$ cat src/rtl/muldiv_pkg.sv
// Shared definitions for the EX-stage ALU control path and the multiply/divide unit.
package muldiv_pkg;

    // 4-bit ALU control codes, shared with the ALU control decoder and the ALU.
    localparam logic [3:0] ALU_AND  = 4'b0000;
    localparam logic [3:0] ALU_OR   = 4'b0001;
    localparam logic [3:0] ALU_ADD  = 4'b0010;
    localparam logic [3:0] ALU_SUB  = 4'b0110;
    localparam logic [3:0] ALU_SLT  = 4'b0111;
    localparam logic [3:0] ALU_MULT = 4'b1100;
    localparam logic [3:0] ALU_DIV  = 4'b1101;

    // Multiply/divide sequencer states.
    typedef enum logic [1:0] {
        ST_IDLE = 2'd0,
        ST_CALC = 2'd1,
        ST_SIGN = 2'd2
    } state_e;

    // True for the control codes this unit executes; everything else is a single-cycle ALU op.
    function automatic logic is_muldiv_op(input logic [3:0] code);
        return (code == ALU_MULT) || (code == ALU_DIV);
    endfunction

endpackage

$ cat src/rtl/muldiv_if.sv
// Request/response bundle between the EX stage (master) and the multiply/divide unit (slave).
interface muldiv_if #(
    parameter int WIDTH = 32
);
    logic             start_i;
    logic [3:0]       alu_ctrl_i;
    logic [WIDTH-1:0] src_a_i;
    logic [WIDTH-1:0] src_b_i;
    logic             flush_i;
    logic             busy_o;
    logic             done_o;
    logic [WIDTH-1:0] hi_o;
    logic [WIDTH-1:0] lo_o;

    // Pipeline side: issues operations, observes busy/done and the HI/LO registers.
    modport master (
        output start_i, alu_ctrl_i, src_a_i, src_b_i, flush_i,
        input  busy_o, done_o, hi_o, lo_o
    );

    // Unit side.
    modport slave (
        input  start_i, alu_ctrl_i, src_a_i, src_b_i, flush_i,
        output busy_o, done_o, hi_o, lo_o
    );
endinterface

$ cat src/rtl/muldiv_unit.sv
// Iterative signed multiply/divide unit holding the architectural HI/LO registers.
// Works on operand magnitudes (one radix-2 step per cycle for WIDTH cycles) and
// applies the result signs in a final SIGN cycle that also commits HI/LO.
module muldiv_unit
    import muldiv_pkg::*;
#(
    parameter int WIDTH = 32,
    parameter int CNT_W = $clog2(WIDTH) + 1
) (
    input  logic    clk_i,
    input  logic    rst_n_i,
    muldiv_if.slave bus
);

    // Accumulator layout: [2*WIDTH:WIDTH] is the upper partial sum (MULT) or the
    // WIDTH+1 bit remainder (DIV); [WIDTH-1:0] is the multiplier (MULT) or the
    // dividend shifting out while quotient bits shift in (DIV).
    localparam int AW = 2 * WIDTH + 1;

    state_e           state_q;
    logic [CNT_W-1:0] cnt_q;
    logic             is_div_q;
    logic             neg_res_q;
    logic             neg_rem_q;
    logic [WIDTH-1:0] opb_q;
    logic [AW-1:0]    acc_q;
    logic [WIDTH-1:0] hi_q;
    logic [WIDTH-1:0] lo_q;
    logic             done_q;

    logic             start_ok;
    logic [WIDTH:0]   mul_sum;
    logic [WIDTH:0]   rem_shift;
    logic [WIDTH:0]   trial;
    logic [AW-1:0]    acc_d;
    logic [2*WIDTH-1:0] prod_mag;
    logic [2*WIDTH-1:0] prod_res;
    logic [WIDTH-1:0] quot_mag;
    logic [WIDTH-1:0] rem_mag;
    logic [WIDTH-1:0] hi_d;
    logic [WIDTH-1:0] lo_d;

    // Two's complement magnitude; the most-negative value maps to 2^(WIDTH-1) unsigned.
    function automatic logic [WIDTH-1:0] magnitude(input logic [WIDTH-1:0] v);
        return v[WIDTH-1] ? -v : v;
    endfunction

    assign start_ok = bus.start_i && !bus.flush_i && is_muldiv_op(bus.alu_ctrl_i);

    assign bus.busy_o = (state_q != ST_IDLE);
    assign bus.done_o = done_q;
    assign bus.hi_o   = hi_q;
    assign bus.lo_o   = lo_q;

    // One radix-2 step: shift-add for MULT, restoring trial subtract for DIV.
    always_comb begin
        // NOTE: every signal gets a value on every path, so no latch is inferred.
        mul_sum   = acc_q[AW-1:WIDTH] + (acc_q[0] ? {1'b0, opb_q} : {(WIDTH+1){1'b0}});
        rem_shift = acc_q[2*WIDTH-1:WIDTH-1];
        trial     = rem_shift - {1'b0, opb_q};
        acc_d     = acc_q;
        if (is_div_q) begin
            if (!trial[WIDTH]) begin
                acc_d = {trial, acc_q[WIDTH-2:0], 1'b1};
            end else begin
                acc_d = {rem_shift, acc_q[WIDTH-2:0], 1'b0};
            end
        end else begin
            acc_d = {1'b0, mul_sum, acc_q[WIDTH-1:1]};
        end
    end

    // Signed HI/LO values committed on the SIGN -> IDLE edge.
    always_comb begin
        prod_mag = acc_q[2*WIDTH-1:0];
        prod_res = neg_res_q ? -prod_mag : prod_mag;
        quot_mag = acc_q[WIDTH-1:0];
        rem_mag  = acc_q[2*WIDTH-1:WIDTH];
        if (is_div_q) begin
            // Truncating division: quotient sign from the operands, remainder follows the dividend.
            hi_d = neg_rem_q ? -rem_mag : rem_mag;
            lo_d = neg_res_q ? -quot_mag : quot_mag;
        end else begin
            hi_d = prod_res[2*WIDTH-1:WIDTH];
            lo_d = prod_res[WIDTH-1:0];
        end
    end

    // Sequencer: latches operands, iterates WIDTH steps, signs and commits the result.
    always_ff @(posedge clk_i or negedge rst_n_i) begin
        if (!rst_n_i) begin
            // NOTE: operand and accumulator registers are reset as well, so nothing from an
            // aborted operation survives reset.
            state_q   <= ST_IDLE;
            cnt_q     <= '0;
            is_div_q  <= 1'b0;
            neg_res_q <= 1'b0;
            neg_rem_q <= 1'b0;
            opb_q     <= '0;
            acc_q     <= '0;
            hi_q      <= '0;
            lo_q      <= '0;
            done_q    <= 1'b0;
        end else begin
            // NOTE: non-blocking assignments make every register see pre-edge values,
            // independent of statement order.
            done_q <= 1'b0;
            case (state_q)
                ST_IDLE: begin
                    if (start_ok) begin
                        state_q   <= ST_CALC;
                        cnt_q     <= '0;
                        is_div_q  <= (bus.alu_ctrl_i == ALU_DIV);
                        // A zero divisor keeps the all-ones quotient unsigned.
                        neg_res_q <= (bus.src_a_i[WIDTH-1] ^ bus.src_b_i[WIDTH-1]) &&
                                     !((bus.alu_ctrl_i == ALU_DIV) && (bus.src_b_i == '0));
                        neg_rem_q <= bus.src_a_i[WIDTH-1];
                        opb_q     <= magnitude(bus.src_b_i);
                        acc_q     <= {{(WIDTH+1){1'b0}}, magnitude(bus.src_a_i)};
                    end
                end
                ST_CALC: begin
                    if (bus.flush_i) begin
                        state_q <= ST_IDLE;
                    end else begin
                        acc_q <= acc_d;
                        cnt_q <= cnt_q + CNT_W'(1);
                        if (cnt_q == CNT_W'(WIDTH - 1)) begin
                            state_q <= ST_SIGN;
                        end
                    end
                end
                ST_SIGN: begin
                    state_q <= ST_IDLE;
                    cnt_q   <= '0;
                    if (!bus.flush_i) begin
                        hi_q   <= hi_d;
                        lo_q   <= lo_d;
                        done_q <= 1'b1;
                    end
                end
                default: begin
                    state_q <= ST_IDLE;
                end
            endcase
        end
    end

endmodule
$ cat src/flat_wrapper.sv
// flat-port wrapper written by rule: the top's interface ports become plain ports
module muldiv_unit_flat import muldiv_pkg::*;
#(
    parameter int WIDTH = 32,
    parameter int CNT_W = $clog2(WIDTH) + 1
)
  (clk_i, rst_n_i, bus_start_i, bus_alu_ctrl_i, bus_src_a_i, bus_src_b_i, bus_flush_i, bus_busy_o, bus_done_o, bus_hi_o, bus_lo_o);
  muldiv_if #(.WIDTH(WIDTH)) bus_i ();
  input  logic clk_i;
  input  logic rst_n_i;
  input wire logic [$bits(bus_i.start_i)-1:0] bus_start_i;
  input wire logic [$bits(bus_i.alu_ctrl_i)-1:0] bus_alu_ctrl_i;
  input wire logic [$bits(bus_i.src_a_i)-1:0] bus_src_a_i;
  input wire logic [$bits(bus_i.src_b_i)-1:0] bus_src_b_i;
  input wire logic [$bits(bus_i.flush_i)-1:0] bus_flush_i;
  output wire logic [$bits(bus_i.busy_o)-1:0] bus_busy_o;
  output wire logic [$bits(bus_i.done_o)-1:0] bus_done_o;
  output wire logic [$bits(bus_i.hi_o)-1:0] bus_hi_o;
  output wire logic [$bits(bus_i.lo_o)-1:0] bus_lo_o;
  assign bus_i.start_i = bus_start_i;
  assign bus_i.alu_ctrl_i = bus_alu_ctrl_i;
  assign bus_i.src_a_i = bus_src_a_i;
  assign bus_i.src_b_i = bus_src_b_i;
  assign bus_i.flush_i = bus_flush_i;
  assign bus_busy_o = bus_i.busy_o;
  assign bus_done_o = bus_i.done_o;
  assign bus_hi_o = bus_i.hi_o;
  assign bus_lo_o = bus_i.lo_o;
  muldiv_unit #(.WIDTH(WIDTH), .CNT_W(CNT_W)) u_core (.clk_i(clk_i), .rst_n_i(rst_n_i), .bus(bus_i));
endmodule
$ cat config.mk
export PLATFORM = ihp-sg13g2
export DESIGN_NAME = muldiv_unit_flat
export DESIGN_NICKNAME = d
export VERILOG_FILES = /design/src/rtl/muldiv_pkg.sv /design/src/rtl/muldiv_if.sv /design/src/rtl/muldiv_unit.sv /design/src/flat_wrapper.sv
export SDC_FILE = /design/constraint.sdc
export NUM_CORES = 1
export LEC_CHECK = 0
export BUFFER_PORTS_ARGS = -buffer_cell sg13g2_buf_2
export CORE_AREA = 18 18 238 241
export DETAILED_ROUTE_END_ITERATION = 12
export DIE_AREA = 0 0 256 259
export GPL_TIMING_DRIVEN = 1
export PLACE_DENSITY = 0.77
export SLEW_MARGIN = 10
export SYNTH_ARGS = -nofsm -noshare
export SYNTH_HDL_FRONTEND = slang
export SYNTH_SLANG_ARGS = --single-unit
$ cat constraint.sdc
create_clock -name clk_i -period 2.98 [get_ports clk_i]
set_clock_uncertainty 0.2 [all_clocks]
set_input_delay 0.596 -clock clk_i [delete_from_list [all_inputs] [get_ports clk_i]]
set_output_delay 0.596 -clock clk_i [all_outputs]
set_load 0.005 [all_outputs]
==> metrics.md, run 1 <==
| Metric | Value |
|---|---|
| Run status | finished with violations |
| Violated checks | fanout limit, setup timing |
| Synth-to-layout area growth | 14.1% |
| Max-slew headroom | 76.4% |
| Fraction of the cycle the final worst path needs | 106% |
| Detail Placement HPWL | 48600 µm |
| Iteration-0 DRC Markers | 1153 |
| Class of the worst hold path | reg -> reg |
| Clock power frac | 20.3% |
| Residual antenna-violating net count after detailed routing | 0 |
| Cell internal power dissipation | 7.59 mW |
| Layout Cell Area excl Fill | 30600 µm² |
| Clock slew at reported path FFs | 0.03 ns |
| Yosys Warn Count | 1 |
| FILL cells | 2563 |
| Share of total power consumed by net switching | 36.1% |
| Average cell area after synthesis | 12.6 µm² |
| First-pass GRT wire length | 96300 µm |
| Total core area | 48100 µm² |
| Instance count of the mapped netlist | 2128 |
| Cell area after synthesis | 26800 µm² |
| Cell types with the largest area share after synthesis | sg13g2_dfrbpq_1 (32%), sg13g2_o21ai_1 (11%), sg13g2_nand2_1 (8.3%) |
| Minimum hold slack | 0.0808 ns |
| Buffer depth of the longest clock path | 3 |
| CTS Buf Count | 49 |
| Sequential fraction of design power | 34.5% |
| Level count of the clock H-tree | 5 |
| Net Sw Power | 4.29 mW |
| Die Y-Extent | 259 µm |
| Average wire per standard cell | 25.8 µm |
| CP Capture Type | flip-flop |
| Critical path data arrival time | 3.21 ns |
| Total setup violations reported at the end of the flow | 19 |
| Most common cell after layout, fill and taps aside | sg13g2_o21ai_1 |
| Fin. Hold Viols | 0 |
| Maximum capacitance violations | 0 |
| Gp weighted congestion | 0.511 |
| RSZ-0062 raised after global routing | yes |
| Site Rows | 58 |
| Via count of the first global-routing pass | 14800 |
| Final Core Density | 63.7% |
| Tightest Pin Transition | 0.592 ns |
| Cell area after placement | 28400 µm² |
| Total Nets Final | 2476 |
| Crit Path Max Fanout | 7 |
| Category of the critical setup timing path | reg -> reg |
| Highest-count cells in the layout ignoring fill and taps | sg13g2_o21ai_1 (316), sg13g2_buf_1 (311), sg13g2_nand2_1 (298) |
| Post-Route WL | 62300 µm |
| Fraction of final layout cells with drive strength greater than 1 | 11.1% |
| Maximum frequency from static timing analysis | 0.317 GHz |
| Die area | 66300 µm² |
| Max-fanout violation count | 1 |
| Horiz. Die Dim | 256 µm |
| Clock latency of the later-clocked register in the worst-skew pair | 0.39 ns |
| Biggest area consumer among synthesized cells | sg13g2_dfrbpq_1 |
| Clock tree root driver cell | sg13g2_buf_8 |
| Sink Count | 173 |
| Maximum number of pins on one net before global-route repair | 17 |
| Startpoint of the most critical hold path | u_core.bus.hi_o[5]$_DFFE_PN0P_ |
| Number of diodes | 0 |
| TritonCTS clock tree | done |
| Count of buffers inserted at the top-level ports | 137 |
| # IOs | 138 |
| Total number of tap cells | 0 |
| Part of the Yosys area used for sequential elements | 31.6% |
| Worst slack at placement | -0.256 ns |
| Setup TNS | -1.04 ns |
| Count of different cell masters after synthesis | 31 |
| Fin crit period | 3.15 ns |
| Via Count | 15600 |
| Critical path required time | 3.04 ns |
| Launch point of the worst path | u_core.acc_q[3]$_DFFE_PN0P_ |
| Antenna violations before repair | 0 |
| Static leakage | 1270 nW |
| Initial core utilization | 55.8% |
| Areal power density over the cells | 388 nW/µm² |
| Synthesized Nets | 2200 |
| TritonRoute pass-1 iters | 5 |
| Startpoint class of the critical path | flip-flop |
| Worst flop-to-flop path startpoint | u_core.acc_q[3]$_DFFE_PN0P_ |
| Via density per instance | 6.46 |
| Worst setup margin | -0.174 ns |
| Remaining Overflow, GRT | 0 |
| Final count of pins violating max slew | 0 |
| Combinational group share of total power | 45.2% |
| Worst IR Drop VDD | 8.22 mV |
| Post-route DRC violation count | 0 |
| Post-synthesis register bit count | 173 |
| Total global routing track utilization | 12.1% |
| Top-area cell type share of the netlist area | 31.6% |
Yosys cell counts:
cell type        instances
sg13g2_or2_1            36
sg13g2_inv_1            68
sg13g2_or3_1            15
sg13g2_nand2_1         305
sg13g2_and4_1           10
sg13g2_nand2_2           2
sg13g2_dfrbpq_1        173
sg13g2_nor2_1          165
sg13g2_buf_2            18
sg13g2_nand2b_1         63
sg13g2_nand4_1          19
sg13g2_mux2_1           25
sg13g2_a221oi_1         16
sg13g2_nor2b_1          47
sg13g2_nor4_2            4
sg13g2_and3_1            8
sg13g2_a22oi_1          46
sg13g2_nand3_1          41
sg13g2_nor4_1           21
sg13g2_buf_1           244
sg13g2_buf_4             3
sg13g2_a21oi_1         142
sg13g2_nor3_1           29
sg13g2_or4_1            13
sg13g2_a21o_1           15
sg13g2_and2_1           32
sg13g2_buf_8             1
sg13g2_o21ai_1         316
sg13g2_nand3b_1         12
sg13g2_xor2_1           94
sg13g2_xnor2_1         145
kinds of logic after synthesis:
kind of cell	Yosys count	synth area share, %
and+or+nand+nor	822	26.0
AOI/OAI and AO/OA	535	18.9
buffers and inverters	334	8.84
xor gates and xnor gates	239	12.9
DFF	173	31.6
muxes	25	1.69
sequential cells by signal, summed over array words and instances, names as in the netlist, 2 cells and up:
signal,count
u_core.acc_q,65
u_core.bus.hi_o,32
u_core.bus.lo_o,32
u_core.cnt_q,6
u_core.opb_q,32
u_core.state_q,2
through the flow:
| step | power [mW] | std cells |
|---|---|---|
| final | 11.9 | 2415 |
| after global routing | 12.5 | 2415 |
| after CTS | 11.6 | 2389 |
| after detailed placement | 9.11 | 2303 |
| after global placement | 8.96 | 2303 |
| after floorplan | 7.85 | 2128 |
final timing paths:
check | cells after the start | slack, ns | endpoint
setup / recovery | 21 | -0.17 | u_core.bus.hi_o[14]$_DFFE_PN0P_
hold / removal | 2 | 0.08 | u_core.bus.hi_o[5]$_DFFE_PN0P_
setup reg to reg | 21 | -0.17 | u_core.bus.hi_o[14]$_DFFE_PN0P_
hold reg to reg | 2 | 0.08 | u_core.bus.hi_o[5]$_DFFE_PN0P_
max in group asynchronous | 4 | 1.45 | u_core.acc_q[30]$_DFFE_PN0P_
min in group asynchronous | 2 | 0.48 | u_core.opb_q[26]$_DFFE_PN0P_
area by class of cell:
cell class                      instances  area (µm²)  share of cell area, %
Timing Repair Buffer                  491        4060                   13.2
Multi-Input combinational cell       1621       16100                   52.7
Inverter                               68         370                   1.21
Clock buffer                           49        1500                   4.91
Sequential cell                       173        8490                   27.7
Clock inverter                         13        70.8                  0.231
power groups by stage:
stage | clock (mW) | combinational (mW) | sequential [mW]
4_1_cts | 2.42 | 5.06 | 4.08
5_1_grt | 2.54 | 5.85 | 4.15
3_3_place_gp | 0 | 4.87 | 4.09
2_1_floorplan | 0 | 4.07 | 3.78
3_5_place_dp | 0 | 5.01 | 4.10
6_report | 2.42 | 5.37 | 4.10
timing repair:
| item | 4_1_cts | 5_1_grt |
|---|---|---|
| hold buffers | 0 | 0 |
| setup buffers | 24 | 29 |
| pin swaps | 2 | 49 |
| setup endpoints to repair | 16 | 59 |
| gates resized for setup | 1 | 61 |
metal layers:
layer / share of wire [%] / wire length (µm) / vias to the layer above / GRT usage [%]
Metal1: - / - / 7719 / -
Metal2: 50 / 31400 / 7147 / 31.0
Metal3: 42 / 26300 / 715 / 18.4
Metal4: 7.4 / 4590 / 8 / 0.543
Metal5: 0.12 / 72 / - / 0
worst max-delay path, stage by stage, from the launching register on:
cell             delay (ns)
sg13g2_dfrbpq_1        0.18
sg13g2_or4_1           0.23
sg13g2_nor4_2          0.16
sg13g2_nand4_1         0.12
sg13g2_buf_2           0.11
sg13g2_nor4_2          0.15
sg13g2_nand4_1         0.13
sg13g2_buf_2           0.11
sg13g2_buf_1           0.07
sg13g2_or2_1           0.11
sg13g2_or4_1           0.18
sg13g2_or2_1           0.12
sg13g2_or4_1           0.21
sg13g2_o21ai_1         0.15
sg13g2_buf_8           0.12
sg13g2_buf_1           0.08
sg13g2_buf_8           0.07
sg13g2_nand2_2         0.06
sg13g2_buf_1           0.09
sg13g2_nand2_1         0.05
sg13g2_xor2_1          0.23
sg13g2_o21ai_1         0.10
(Power assumes the default switching activity.)
==> run 2, diff against run 1 <==
--- a/config.mk
+++ b/config.mk
@@ -10,7 +10,7 @@
 export DETAILED_ROUTE_END_ITERATION = 12
 export DIE_AREA = 0 0 256 259
 export GPL_TIMING_DRIVEN = 1
-export PLACE_DENSITY = 0.77
+export PLACE_DENSITY_LB_ADDON = 0.08
 export SLEW_MARGIN = 10
 export SYNTH_ARGS = -nofsm -noshare
 export SYNTH_HDL_FRONTEND = slang
==> run 2 against run 1 <==
  * The run still ends with fanout limit, setup timing unresolved
  * Total power up 0.44%
  * Sequential share of layout area fell by 0.24 points
  * Worst setup slack gained 0.082 ns
  * Combinational power hardly changed
  * Clock power about the same
  * Flip-flop and latch count is the same
  * Die area is the same
  * First-iteration DRC count fell by 12%
  * Routed wire length grew 1.2%
  * Non-clock buffer count is 24 higher
  * Critical endpoint is now u_core.bus.hi_o[29]$_DFFE_PN0P_
==> metrics.md, run 2 (same netlist as run 1, synthesis figures left out) <==
| Metric | Value |
|---|---|
| Hold-critical path depth | 2 |
| Post-route DRC violation count | 0 |
| Reg-to-reg setup timing slack | -0.09 ns |
| Slowest stage cell, crit path | sg13g2_or4_1 |
| CTS Buf Count | 49 |
| Net Sw Power | 4.31 mW |
| Total core area | 48100 µm² |
| Average wire per standard cell | 25.9 µm |
| Highest-count cells in the layout ignoring fill and taps | sg13g2_buf_1 (329), sg13g2_o21ai_1 (316), sg13g2_nand2_1 (299) |
| Total number of tap cells | 0 |
| Startpoint of the most critical hold path | u_core.bus.hi_o[1]$_DFFE_PN0P_ |
| Worst min-delay path endpoint | u_core.bus.hi_o[1]$_DFFE_PN0P_ |
| Via Count | 15400 |
| Count of buffers inserted at the top-level ports | 137 |
| Remaining Overflow, GRT | 0 |
| Die area | 66300 µm² |
| Class of the worst hold path | reg -> reg |
| Maximum capacitance violations | 0 |
| Antenna violations before repair | 0 |
| Most common cell after layout, fill and taps aside | sg13g2_buf_1 |
| Total global routing track utilization | 12.3% |
| Total setup violations reported at the end of the flow | 16 |
| Minimum hold slack | 0.0778 ns |
| Critical Path Max Stage Delay | 0.23 ns |
| Sequential fraction of design power | 34.3% |
| Site Rows | 58 |
| First-pass GRT wire length | 96400 µm |
| Critical path data arrival time | 3.11 ns |
| Final Core Density | 64.2% |
| Combinational group share of total power | 45.2% |
| Reg area | 8480 µm² |
| Crit Path Max Fanout | 8 |
| Fraction of final layout cells with drive strength greater than 1 | 11.2% |
| Area of combinational cells with multiple inputs | 16100 µm² |
| Maximum frequency from static timing analysis | 0.326 GHz |
| Gp weighted congestion | 0.496 |
| Total Nets Final | 2500 |
| Clock tree root driver cell | sg13g2_buf_8 |
| TritonCTS clock tree | done |
| Number of diodes | 0 |
| Die Y-Extent | 259 µm |
| Level count of the clock H-tree | 5 |
| Areal power density over the cells | 387 nW/µm² |
| Iteration-0 DRC Markers | 1011 |
| Via density per instance | 6.29 |
| Run status | finished with violations |
| Clock latency of the later-clocked register in the worst-skew pair | 0.38 ns |
| Clock power frac | 20.5% |
| Largest register FFs | 65 |
| FILL cells | 2639 |
| Residual antenna-violating net count after detailed routing | 0 |
| Fin crit period | 3.07 ns |
| Static leakage | 1240 nW |
| Post-cts hold buffer count | 0 |
| Cells along the critical path | or4_1 -> nor4_2 -> nand4_1 -> buf_2 -> nor4_2 -> nand4_1 -> or2_1 -> or4_1 -> or2_1 -> or4_1 -> o21ai_1 -> buf_4 -> buf_1 -> buf_8 -> nand2_2 -> o21ai_1 -> xnor2_1 -> o21ai_1 |
| RSZ-0062 raised after global routing | yes |
| Final count of pins violating max slew | 0 |
| Initial core utilization | 55.8% |
| Critical path required time | 3.02 ns |
| Fin. Hold Viols | 0 |
| Launch point of the worst path | u_core.acc_q[0]$_DFFE_PN0P_ |
| Tightest Pin Transition | 0.666 ns |
| Worst slack at placement | -0.553 ns |
| Horiz. Die Dim | 256 µm |
| Sink Count | 173 |
| Category of the critical setup timing path | reg -> reg |
| Worst reg2reg path depth | 18 |
| Cell internal power dissipation | 7.62 mW |
| Worst flop-to-flop path startpoint | u_core.acc_q[0]$_DFFE_PN0P_ |
| Worst IR Drop VDD | 6.95 mV |
| Maximum number of pins on one net before global-route repair | 17 |
| Synth-to-layout area growth | 15.1% |
| Buffer depth of the longest clock path | 3 |
| Detail Placement HPWL | 49600 µm |
| Max-slew headroom | 73.4% |
| Startpoint class of the critical path | flip-flop |
| Post-Route WL | 63100 µm |
| Endpoint of the most critical register-to-register path | u_core.bus.hi_o[29]$_DFFE_PN0P_ |
| Via count of the first global-routing pass | 14600 |
| Max-fanout violation count | 1 |
| Fraction of the cycle the final worst path needs | 103% |
| Violated checks | fanout limit, setup timing |
| # IOs | 138 |
| Worst setup margin | -0.0916 ns |
| Share of total power consumed by net switching | 36.1% |
| CP Capture Type | flip-flop |
| Clock slew at reported path FFs | 0.03 ns |
| Most flops, register | u_core.acc_q |
| TritonRoute pass-1 iters | 5 |
## run 2: cell count changes in the layout (fill, tap and decap cells not counted), sizes merged
cell / before / now
buf: 540 / 564
## run 2: per-layer routing
layer | global-route usage [%] | routed length, µm | up-vias
Metal4 | 0.589 | 3030 | 10
Metal2 | 29.9 | 31700 | 7080
Metal1 | - | - | 7764
Metal5 | 0.0521 | 97 | -
Metal3 | 19.7 | 28200 | 498
## run 2: metrics by stage
stage          setup TNS, ns  std cells  power, mW  area [µm²]
6_report              -0.671       2439       11.9       30900
5_1_grt                -7.27       2439       12.6       30900
3_3_place_gp           -2.91       2354       9.12       28800
2_1_floorplan         -0.428       2128       7.85       26900
4_1_cts              -0.0809       2422       11.7       30500
3_5_place_dp           -3.83       2354       9.21       28800
## run 2: how the worst max path moves through the flow
stage	slack [ns]	endpoint
2_1_floorplan	-0.17	u_core.neg_res_q$_DFFE_PN0P_
3_3_place_gp	-0.51	u_core.neg_res_q$_DFFE_PN0P_
3_5_place_dp	-0.55	u_core.neg_res_q$_DFFE_PN0P_
4_1_cts	-0.05	u_core.neg_res_q$_DFFE_PN0P_
5_1_grt	-0.32	u_core.bus.hi_o[25]$_DFFE_PN0P_
6_report	-0.09	u_core.bus.hi_o[29]$_DFFE_PN0P_
## run 2: what timing repair did
item / 4_1_cts / 5_1_grt
endpoints found under the setup margin: 13 / 70
gates cloned: 0 / 0
resized for setup: 9 / 53
setup buffers: 6 / 18
pin swaps: 6 / 43
## run 2: area by class of cell
type | instances | area share, %
Clock buffer | 49 | 4.87
Clock inverter | 13 | 0.229
Inverter | 68 | 1.20
Multi-Input combinational cell | 1621 | 52.3
Sequential cell | 173 | 27.5
Timing Repair Buffer | 515 | 13.9
## run 2: critical path, delay by kind of cell (launching register included)
family	cells	cell delay (ns)
buffers and inverters	4	0.43
flip-flops	1	0.17
AO/OA/AOI/OAI	3	0.40
XOR/XNOR	1	0.10
AND/OR/NAND/NOR	10	1.64
## run 2: power by group through the flow
stage / clock network [mW] / registers [mW] / logic [mW]
5_1_grt: 2.58 / 4.14 / 5.88
3_5_place_dp: 0 / 4.11 / 5.10
3_3_place_gp: 0 / 4.10 / 5.03
4_1_cts: 2.46 / 4.08 / 5.15
2_1_floorplan: 0 / 3.78 / 4.07
6_report: 2.45 / 4.10 / 5.39
==> run 3, diff against run 2 <==
--- a/config.mk
+++ b/config.mk
@@ -5,10 +5,12 @@
 export SDC_FILE = /design/constraint.sdc
 export NUM_CORES = 1
 export LEC_CHECK = 0
+export ABC_AREA = 1
 export BUFFER_PORTS_ARGS = -buffer_cell sg13g2_buf_2
-export CORE_AREA = 18 18 238 241
+export CORE_AREA = 18 18 230 233
+export CTS_BUF_LIST = sg13g2_buf_16
 export DETAILED_ROUTE_END_ITERATION = 12
-export DIE_AREA = 0 0 256 259
+export DIE_AREA = 0 0 248 251
 export GPL_TIMING_DRIVEN = 1
 export PLACE_DENSITY_LB_ADDON = 0.08
 export SLEW_MARGIN = 10
==> run 3 against run 2 <==
  * Critical path depth increased by 26
  * Sequential share of layout area decreased by 1.2 points
  * First-iteration DRC count increased by 20%
  * The run still ends with fanout limit, setup timing unresolved
  * Hold slack improved by 0.021 ns
  * Global-route usage increased by 1.4 points
  * Clock power increased by 37%
==> metrics.md, run 3 <==
| Metric | Value |
|---|---|
| Instance count of the mapped netlist | 1939 |
| Sequential fraction of design power | 31.6% |
| Critical Path Max Stage Delay | 0.17 ns |
| Die Y-Extent | 251 µm |
| Count of different cell masters after synthesis | 39 |
| Max-slew headroom | 79.3% |
| Post-route DRC violation count | 0 |
| Static leakage | 1000 nW |
| Area of combinational cells with multiple inputs | 13900 µm² |
| Crit Path Max Fanout | 6 |
| Most prevalent standard cell on the critical path | sg13g2_nand2_2 |
| TritonCTS clock tree | done |
| Most common cell after layout, fill and taps aside | sg13g2_buf_1 |
| Via Count | 15800 |
| Yosys Warn Count | 1 |
| Total Nets Final | 2693 |
| CTS Buf Count | 49 |
| Violated checks | fanout limit, setup timing |
| Clock latency of the later-clocked register in the worst-skew pair | 0.30 ns |
| Cell internal power dissipation | 8.61 mW |
| First-pass GRT wire length | 101000 µm |
| Sink Count | 173 |
| Highest-count cells in the layout ignoring fill and taps | sg13g2_buf_1 (594), sg13g2_nor2_1 (235), sg13g2_a21oi_1 (196) |
| Post-Route WL | 64100 µm |
| Worst setup margin | -0.741 ns |
| Simple-gate portion of the synthesized area | 29.6% |
| Total core area | 44800 µm² |
| Dominant combinational cell family by area after synthesis | simple AND/OR/NAND/NOR gates |
| Buffer depth of the longest clock path | 3 |
| Maximum capacitance violations | 0 |
| Category of the critical setup timing path | reg -> reg |
| Total setup violations reported at the end of the flow | 76 |
| Most frequent cells after synthesis | sg13g2_nand2_1 (279), sg13g2_nor2_1 (253), sg13g2_a21oi_1 (214), sg13g2_dfrbpq_1 (173), sg13g2_inv_1 (158) |
| Most used flip-flop cell after synthesis | sg13g2_dfrbpq_1 |
| Horiz. Die Dim | 248 µm |
| Launch point of the worst path | u_core.opb_q[1]$_DFFE_PN0P_ |
| Startpoint class of the critical path | flip-flop |
| Class of the worst hold path | reg -> reg |
| Number of diodes | 0 |
| Fraction of the cycle the final worst path needs | 125% |
| RSZ-0062 raised after global routing | yes |
| Worst IR Drop VDD | 11.5 mV |
| Clock power frac | 25.7% |
| Run status | finished with violations |
| Critical path data arrival time | 3.68 ns |
| Gp weighted congestion | 0.483 |
| Detail Placement HPWL | 45600 µm |
| Remaining Overflow, GRT | 0 |
| Slowest stage cell, crit path | sg13g2_dfrbpq_1 |
| Total global routing track utilization | 13.7% |
| Worst flop-to-flop path startpoint | u_core.opb_q[1]$_DFFE_PN0P_ |
| Non-filler cells in the finished layout | 2632 |
| Final count of pins violating max slew | 0 |
| Count of buffers inserted at the top-level ports | 137 |
| Die area | 62200 µm² |
| Average wire per standard cell | 24.3 µm |
| Clock tree root driver cell | sg13g2_buf_16 |
| Net Sw Power | 4.47 mW |
| Critical path required time | 2.94 ns |
| Share of the synthesized netlist area taken by xor and xnor gates | 7.57% |
| Post-cts hold buffer count | 0 |
| Most flops, register | u_core.acc_q |
| Multiplexer share of the synthesized area | 0% |
| Via density per instance | 5.99 |
| Worst slack at placement | -0.800 ns |
| Residual antenna-violating net count after detailed routing | 0 |
| Maximum number of pins on one net before global-route repair | 17 |
| Post-synthesis register bit count | 173 |
| Site Rows | 56 |
| Largest register FFs | 65 |
| Antenna violations before repair | 0 |
| FILL cells | 2210 |
| Maximum frequency from static timing analysis | 0.269 GHz |
| Level count of the clock H-tree | 5 |
| Most used standard cell by instance count after synthesis | sg13g2_nand2_1 |
| Top-area cell type share of the netlist area | 34.0% |
| Tightest Pin Transition | 0.520 ns |
| Fraction of final layout cells with drive strength greater than 1 | 19.0% |
| CP Capture Type | flip-flop |
| Startpoint of the most critical hold path | u_core.bus.lo_o[26]$_DFFE_PN0P_ |
| # IOs | 138 |
| Reg area | 8480 µm² |
| Part of the Yosys area used for sequential elements | 34.0% |
| Clock slew at reported path FFs | 0.02 ns |
| Synthesized Nets | 2011 |
| Combinational group share of total power | 42.7% |
| Initial core utilization | 55.6% |
| Total number of tap cells | 0 |
| Share of total power consumed by net switching | 34.2% |
| Share of the synthesized area in compound gates (AO/OA/AOI/OAI) | 16.3% |
| Fin crit period | 3.72 ns |
| TritonRoute pass-1 iters | 5 |
| Max-fanout violation count | 1 |
| Cell types with the largest area share after synthesis | sg13g2_dfrbpq_1 (34%), sg13g2_nand2_1 (8.1%), sg13g2_a21oi_1 (7.8%) |
| Fin. Hold Viols | 0 |
| Via count of the first global-routing pass | 15100 |
| Average cell area after synthesis | 12.9 µm² |
| Biggest area consumer among synthesized cells | sg13g2_dfrbpq_1 |
| Cells after DPL | 2353 |
| Synth-to-layout area growth | 29.7% |
| Iteration-0 DRC Markers | 1218 |
| Areal power density over the cells | 405 nW/µm² |
| Cell area after synthesis | 24900 µm² |
[run 3: changes by cell type in the layout (fill, tap and decap cells not counted), sizes merged, moves of 38 or more]
cell | before | now
nand3 | 41 | 116
o21ai | 316 | 93
xor2 | 94 | 23
inv | 81 | 201
nor2 | 165 | 271
a21oi | 142 | 222
xnor2 | 145 | 107
buf | 564 | 835
[run 3: power by group through the flow]
stage / sequential, mW / clock, mW / combinational (mW)
finish: 4.14 / 3.36 / 5.58
global route: 4.18 / 3.47 / 6.12
CTS: 4.12 / 3.36 / 5.16
detailed placement: 4.13 / 0 / 4.60
global placement: 4.13 / 0 / 4.51
floorplan: 3.90 / 0 / 3.48
[run 3: cell families after synthesis]
logic type	after synthesis
XOR/XNOR	130
AO/OA/AOI/OAI	410
buffers and inverters	343
AND/OR/NAND/NOR	883
flip-flops	173
[run 3: final timing paths]
path                       slack [ns]                               to  cells after the start
min reg2reg                       0.1  u_core.bus.lo_o[26]$_DFFE_PN0P_                      2
min in group asynchronous        0.56     u_core.acc_q[51]$_DFFE_PN0P_                      2
max reg2reg                     -0.74     u_core.acc_q[34]$_DFFE_PN0P_                     44
min                               0.1  u_core.bus.lo_o[26]$_DFFE_PN0P_                      2
max in group asynchronous        1.45  u_core.bus.lo_o[27]$_DFFE_PN0P_                      5
max                             -0.74     u_core.acc_q[34]$_DFFE_PN0P_                     44
[run 3: area by class of cell]
type,count,area share (%)
Inverter,188,3.63
Sequential cell,173,26.2
Multi-Input combinational cell,1423,42.9
Clock buffer,49,6.88
Timing Repair Buffer,786,20.2
Clock inverter,13,0.219
[run 3: what timing repair did]
item | CTS | global route
setup endpoints to repair | 74 | 89
gates cloned | 0 | 0
gates resized for setup | 64 | 101
setup buffers | 276 | 53
pin swaps | 40 | 79
[run 3: worst max-delay path: cells and delay by family (launching register included)]
kind | cells | cell delay, ns
compound gates | 1 | 0.15
buf+inv | 6 | 0.50
flops | 1 | 0.17
simple gates | 37 | 2.59
[run 3: layer usage]
| layer | GRT usage (%) | up-vias | share of wire (%) | wire length, µm |
|---|---|---|---|---|
| Metal5 | 0 | - | 0.034 | 22 |
| Metal4 | 1.66 | 11 | 9.2 | 5920 |
| Metal3 | 18.6 | 739 | 39 | 24800 |
| Metal2 | 36.7 | 7157 | 52 | 33300 |
| Metal1 | - | 7857 | - | - |
[run 3: stage by stage]
step | hold slack, ns | util, % | setup TNS [ns] | power, mW | instance area, µm²
after floorplan | 0.0671 | - | -4.75 | 7.38 | 25100
after global routing | 0.113 | 72.1 | -68.13 | 13.8 | 32300
after detailed placement | 0.0910 | 61.8 | -33.01 | 8.73 | 27700
final | 0.0993 | 72.1 | -43.64 | 13.1 | 32300
after CTS | 0.0982 | 71.9 | -29.16 | 12.6 | 32200
after global placement | 0.0770 | 61.8 | -29.42 | 8.63 | 27700
